### config.mk
export PLATFORM = ihp-sg13g2
export DESIGN_NAME = interval_timer_bank
export DESIGN_NICKNAME = d
export VERILOG_FILES = /design/src/rtl/timer_pkg.sv /design/src/rtl/interval_timer_ch.sv /design/src/rtl/interval_timer_bank.sv
export SDC_FILE = /design/constraint.sdc
export NUM_CORES = 1
export LEC_CHECK = 0
export BUFFER_PORTS_ARGS = -buffer_cell sg13g2_buf_2
export CORE_MARGIN = 20
export CORE_UTILIZATION = 45
export DETAILED_ROUTE_END_ITERATION = 12
export PLACE_DENSITY_LB_ADDON = 0.3
export SYNTH_ARGS = -nofsm -noshare
export SYNTH_HDL_FRONTEND = slang
export SYNTH_SLANG_ARGS = --single-unit
### constraint.sdc
create_clock -name clock_in -period 2.2 [get_ports clock_in]
set_input_delay 0 -clock clock_in [delete_from_list [all_inputs] [get_ports clock_in]]
set_output_delay 0 -clock clock_in [all_outputs]
set_load 0.1 [all_outputs]
### src/rtl/timer_pkg.sv
// -----------------------------------------------------------------------------
// timer_pkg
// Shared definitions for the interval timer bank: the per-channel FSM state
// encoding, the default counter width, and a helper that validates a PERIOD
// parameter against the counter width at elaboration time.
// -----------------------------------------------------------------------------
package timer_pkg;

  // Per-channel Moore FSM states; the encoding is fixed and visible to firmware
  // debug, so the values are pinned explicitly.
  typedef enum logic [1:0] {
    ST_IDLE = 2'b00,
    ST_RUN  = 2'b01,
    ST_FIRE = 2'b10,
    ST_DONE = 2'b11
  } timer_state_e;

  localparam int unsigned TIMER_WIDTH_DEFAULT = 32'd24;

  // A period is legal when 1 <= period <= 2^width. The upper bound is legal
  // because the terminal compare uses period-1, which still fits in width bits.
  function automatic bit period_ok(input longint unsigned period,
                                   input int unsigned     width);
    return (period >= 64'd1) && (period <= (64'd1 << width));
  endfunction

endpackage

### src/rtl/interval_timer_ch.sv
// -----------------------------------------------------------------------------
// interval_timer_ch
// One-shot interval timer channel. While start_in is held high the channel
// counts PERIOD cycles, then emits a single-cycle int_out pulse and parks in
// DONE until start_in drops, so a held start fires only once.
//
// Ports:
//   clock_in    system clock
//   reset_n_in  asynchronous active-low reset
//   start_in    level request
//   int_out     one-cycle expiry pulse (registered)
//   busy_out    high while the channel is counting (registered)
// -----------------------------------------------------------------------------
module interval_timer_ch
  import timer_pkg::*;
#(
  parameter int unsigned     WIDTH  = TIMER_WIDTH_DEFAULT,
  parameter longint unsigned PERIOD = 64'd1
) (
  input  logic clock_in,
  input  logic reset_n_in,
  input  logic start_in,
  output logic int_out,
  output logic busy_out
);

  // PERIOD = 2^WIDTH truncates the terminal value to all-ones, which is exactly
  // the last count reachable without wrapping.
  localparam logic [WIDTH-1:0] TERM_COUNT = WIDTH'(PERIOD - 64'd1);
  localparam logic [WIDTH-1:0] COUNT_ONE  = WIDTH'(1'b1);

  timer_state_e     state_r;
  timer_state_e     next_state_s;
  logic [WIDTH-1:0] count_r;
  logic [WIDTH-1:0] next_count_s;
  logic             int_r;
  logic             busy_r;

  // Next-state and next-count logic; start_in low in RUN aborts even on the
  // terminal count, so an abort always beats the interrupt.
  always_comb begin
    next_state_s = state_r;
    next_count_s = count_r;
    case (state_r)
      ST_IDLE: begin
        next_count_s = '0;
        if (start_in) begin
          next_state_s = ST_RUN;
        end else begin
          next_state_s = ST_IDLE;
        end
      end
      ST_RUN: begin
        if (!start_in) begin
          next_state_s = ST_IDLE;
          next_count_s = '0;
        end else if (count_r == TERM_COUNT) begin
          next_state_s = ST_FIRE;
          next_count_s = '0;
        end else begin
          next_state_s = ST_RUN;
          next_count_s = count_r + COUNT_ONE;
        end
      end
      ST_FIRE: begin
        next_count_s = '0;
        if (start_in) begin
          next_state_s = ST_DONE;
        end else begin
          next_state_s = ST_IDLE;
        end
      end
      ST_DONE: begin
        next_count_s = '0;
        if (start_in) begin
          next_state_s = ST_DONE;
        end else begin
          next_state_s = ST_IDLE;
        end
      end
      default: begin
        next_state_s = ST_IDLE;
        next_count_s = '0;
      end
    endcase
  end

  // State and counter registers.
  always_ff @(posedge clock_in or negedge reset_n_in) begin
    if (!reset_n_in) begin
      state_r <= ST_IDLE;
      count_r <= '0;
    end else begin
      state_r <= next_state_s;
      count_r <= next_count_s;
    end
  end

  // Outputs are registered copies of the decode of the next state, so they
  // track state_r cycle-for-cycle with no combinational path from start_in.
  always_ff @(posedge clock_in or negedge reset_n_in) begin
    if (!reset_n_in) begin
      int_r  <= 1'b0;
      busy_r <= 1'b0;
    end else begin
      int_r  <= (next_state_s == ST_FIRE);
      busy_r <= (next_state_s == ST_RUN);
    end
  end

  assign int_out  = int_r;
  assign busy_out = busy_r;

endmodule

### src/rtl/interval_timer_bank.sv
// -----------------------------------------------------------------------------
// interval_timer_bank
// Three independent one-shot interval timers answering the start/interrupt
// handshake of the LED sequencing controller (OFF, ON and IDLE intervals).
//
// Ports:
//   clock_in      system clock
//   reset_n_in    asynchronous active-low reset
//   tN_start_in   level request for channel N
//   tN_int_out    one-cycle expiry pulse for channel N
//   busy_out[N]   channel N is counting
// -----------------------------------------------------------------------------
module interval_timer_bank
  import timer_pkg::*;
#(
  parameter int unsigned     WIDTH     = TIMER_WIDTH_DEFAULT,
  parameter longint unsigned T0_PERIOD = 64'd6000000,
  parameter longint unsigned T1_PERIOD = 64'd6000000,
  parameter longint unsigned T2_PERIOD = 64'd12000000
) (
  input  logic       clock_in,
  input  logic       reset_n_in,
  input  logic       t0_start_in,
  input  logic       t1_start_in,
  input  logic       t2_start_in,
  output logic       t0_int_out,
  output logic       t1_int_out,
  output logic       t2_int_out,
  output logic [2:0] busy_out
);

  // Reject periods that cannot be timed by a WIDTH-bit counter.
  if (!period_ok(T0_PERIOD, WIDTH)) begin : g_t0_period_err
    $error("interval_timer_bank: T0_PERIOD out of range 1..2^WIDTH");
  end
  if (!period_ok(T1_PERIOD, WIDTH)) begin : g_t1_period_err
    $error("interval_timer_bank: T1_PERIOD out of range 1..2^WIDTH");
  end
  if (!period_ok(T2_PERIOD, WIDTH)) begin : g_t2_period_err
    $error("interval_timer_bank: T2_PERIOD out of range 1..2^WIDTH");
  end

  logic t0_busy_s;
  logic t1_busy_s;
  logic t2_busy_s;

  interval_timer_ch #(.WIDTH(WIDTH), .PERIOD(T0_PERIOD)) u_ch0 (
    .clock_in   (clock_in),
    .reset_n_in (reset_n_in),
    .start_in   (t0_start_in),
    .int_out    (t0_int_out),
    .busy_out   (t0_busy_s)
  );

  interval_timer_ch #(.WIDTH(WIDTH), .PERIOD(T1_PERIOD)) u_ch1 (
    .clock_in   (clock_in),
    .reset_n_in (reset_n_in),
    .start_in   (t1_start_in),
    .int_out    (t1_int_out),
    .busy_out   (t1_busy_s)
  );

  interval_timer_ch #(.WIDTH(WIDTH), .PERIOD(T2_PERIOD)) u_ch2 (
    .clock_in   (clock_in),
    .reset_n_in (reset_n_in),
    .start_in   (t2_start_in),
    .int_out    (t2_int_out),
    .busy_out   (t2_busy_s)
  );

  assign busy_out = {t2_busy_s, t1_busy_s, t0_busy_s};

endmodule

==> run_results.csv <==
group,metric,value,unit
status,run_status,"complete, but fails checks",
status,violations,"fanout limit",
final_layout,syn_to_final_growth,9.11,%
place,gp_congestion,0.471,
route,drt_wl_total,10100,µm
cts,clock_sinks,84,
die,die_x,168,µm
logic_synthesis,synthTopCellsByCount,"dfrbpq_1 (84), nor2_1 (79), xor2_1 (36), nand2_1 (33), nand3_1 (31)",
setup_path,crit_top_cell,"nand4_1",
sta,fin_worst_skew,0.00409,ns
sta,setup_viol,0,
logic_synthesis,synth_most_common_cell,"dfrbpq_1",
logic_synthesis,ys.flop_type,"dfrbpq_1",
setup_path,worstPathRequired,2.41,ns
final_layout,nets,461,
sta,tns,0,ns
sta,setup_ws,0.631,ns
logic_synthesis,ys_top_cells_by_area,"dfrbpq_1 (56%), nor2_1 (7.8%), xor2_1 (7.1%), xnor2_1 (5.1%), nand3_1 (3.8%)",
logic_synthesis,syn_area,0.00735,mm²
die,num_io_pins,11,
route,dr.pass1.iters,4,
logic_synthesis,ys_ff_latch,84,
setup_path,start_kind,"flop",
logic_synthesis,post-synth-top-area-cell,"dfrbpq_1",
grt,antenna_found_initial,0,
sta,holdWs,0.198,ns
grt,grt_pass1_wl,17100,µm
final_layout,antenna_cells,0,
setup_path,critPathMaxStageDelay,0.38,ns
final_layout,layout-drive-gt1-share,0.0708,
setup_path,critPathBufInv,1,
sta,rsz0062_at_grt,"false",
cts,cts_post_setup_buffers_inserted,0,
route,viasPerCell,6.10,
sta,drv_slew,0,
route,wl_metal2,5840,µm
route,drt_iter0_drc,79,
grt,grt_use_total,0.0516,
die,die-height,168,µm
logic_synthesis,syn-num-nets,419,
grt,grt_pass1_vias,2900,
setup_path,crit_family,"simple AND/OR/NAND/NOR gates",
setup_path,cp_slowest_cell,"nand4_1",
place,portBuffers,10,
route,routedWlPerCell,21.7,µm
sta,drv_fanout,1,
logic_synthesis,synth_top_area_share,0.560,
power,power_density,387,mW/mm²
cts,path_clk_slew,0.04,ns
setup_path,end_kind,"flop",
die,dieArea,0.0282,mm²
place,dpl_worst_slack,0.670,ns
worst_hold_path,worstHoldPathType,"input pin to flop",
sta,worstMarginPinSlew,0.411,ns
setup_path,worstPathCellList,"nand4_1, nor4_2, buf_1, nand4_1, xor2_1, nor2_1",
logic_synthesis,postSynthCellCount,414,
route,dr_wl_metal4,55,µm
logic_synthesis,synth.distinct_cells,29,
power,peakVddDrop,0.00614,V
power,leakage,521,nW
logic_synthesis,synth_seq_area_share,0.560,
route,antenna_left,0,
route,metal3_length,4220,µm
cts,tritoncts,"done",
cts,htree_num_levels,4,
setup_path,critical_path_arrival,1.77,ns
cts,ctsLongestPathBuffers,2,
cts,clock_latency,0.33,ns
flow_run,drv_cap,0,
grt,grt_max_degree,17,
sta,max-slew-margin-rel,0.836,
die,start_util,0.463,
cts,cts_inserted_buffers,17,
setup_path,worstPathMaxFanout,8,
final_layout,final_core_util,0.505,
sta,fmax,0.637,GHz
die,core_area,0.0159,mm²
route,remaining_drc_errors,0,
logic_synthesis,yosys_warnings,1,
place,dp_hpwl,7350,µm
die,tap-cell-count,0,
sta,hold_viol,0,
sta,period_share,0.713,
cts,cts_root_buf,"buf_4",
grt,gr-total-overflow,0,
die,row_count,33,
logic_synthesis,synth.avg_cell_area,17.7,µm²
setup_path,worstSetupPathType,"flop to flop",
sta,min_period,1.57,ns
route,vias,2841,
==> per-stage QoR <==
stage	cells	total power, mW	cell area, µm²
detailed placement	433	2.16	7500
global route	466	3.19	8020
finish	466	3.11	8020
global placement	433	2.16	7500
floorplan	414	2.13	7350
CTS	466	3.13	8020
==> layout by cell type (no fill, tap or decap), drive strengths merged <==
master,n
a21o,1
a21oi,6
a22oi,1
and2,8
and3,5
and4,3
buf,49
dfrbpq,84
dlygate4sd3,4
inv,24
nand2,33
nand2b,6
nand3,31
nand3b,2
nand4,21
nor2,79
nor2b,8
nor3,9
nor4,12
o21ai,6
or2,9
or3,2
or4,1
xnor2,26
xor2,36
==> area by class of cell <==
cell class | instances | area, µm²
Timing Repair Buffer | 36 | 318
Fill cell | 906 | 7850
Clock buffer | 17 | 392
Sequential cell | 84 | 4120
Multi-Input combinational cell | 305 | 3060
Inverter | 12 | 65.3
Clock inverter | 12 | 65.3
==> path summary, 6_finish.rpt <==
path	start	to	slack, ns	cells past startpoint
min reg2reg	u_ch2.state_r[1]	u_ch2.state_r[1]	0.30	2
max reg2reg	u_ch0.count_r[0]	u_ch0.count_r[20]	0.63	6
max in group asynchronous	reset_n_in	u_ch2.count_r[7]	1.20	5
min	t2_start_in	u_ch2.state_r[0]	0.20	3
min in group asynchronous	reset_n_in	u_ch0.count_r[1]	0.25	2
max	u_ch0.count_r[0]	u_ch0.count_r[20]	0.63	6
==> per-layer routing <==
layer / up-vias / share of wire / track usage
Metal2: 1283 / 0.58 / 0.137
Metal3: 14 / 0.42 / 0.0766
Metal5: - / 0 / 0
Metal4: 0 / 0.0054 / 0
Metal1: 1544 / - / -
==> cells by family after synthesis <==
logic type,count (synthesis),synth area share
DFF,84,0.560
AOI/OAI and AO/OA,14,0.0180
xor gates and xnor gates,62,0.122
and+or+nand+nor,229,0.276
buffers and inverters,25,0.0232
==> registers in the layout (all words and copies together) (netlist names) <==
register        cells
u_ch1.int_out       1
u_ch2.int_out       1
u_ch1.state_r       2
u_ch1.count_r      24
u_ch0.int_out       1
u_ch2.count_r      24
u_ch2.busy_out      1
u_ch2.state_r       2
u_ch0.count_r      24
u_ch0.busy_out      1
u_ch1.busy_out      1
u_ch0.state_r       2
==> power by group <==
group | internal [mW] | switching [mW]
Clock | 0.564 | 0.396
Sequential | 2.07 | 0.00571
Combinational | 0.0194 | 0.0506
==> tightest hold or removal path: stages <==
cell           delay (ns)
dlygate4sd3_1        0.36
buf_2                0.08
and2_1               0.06
==> timing repair <==
item	4_1_cts	5_1_grt
endpoints found under the hold margin	17	0
resized for setup	0	0
hold buffers	4	0
Power figures use the tool's default switching activity.
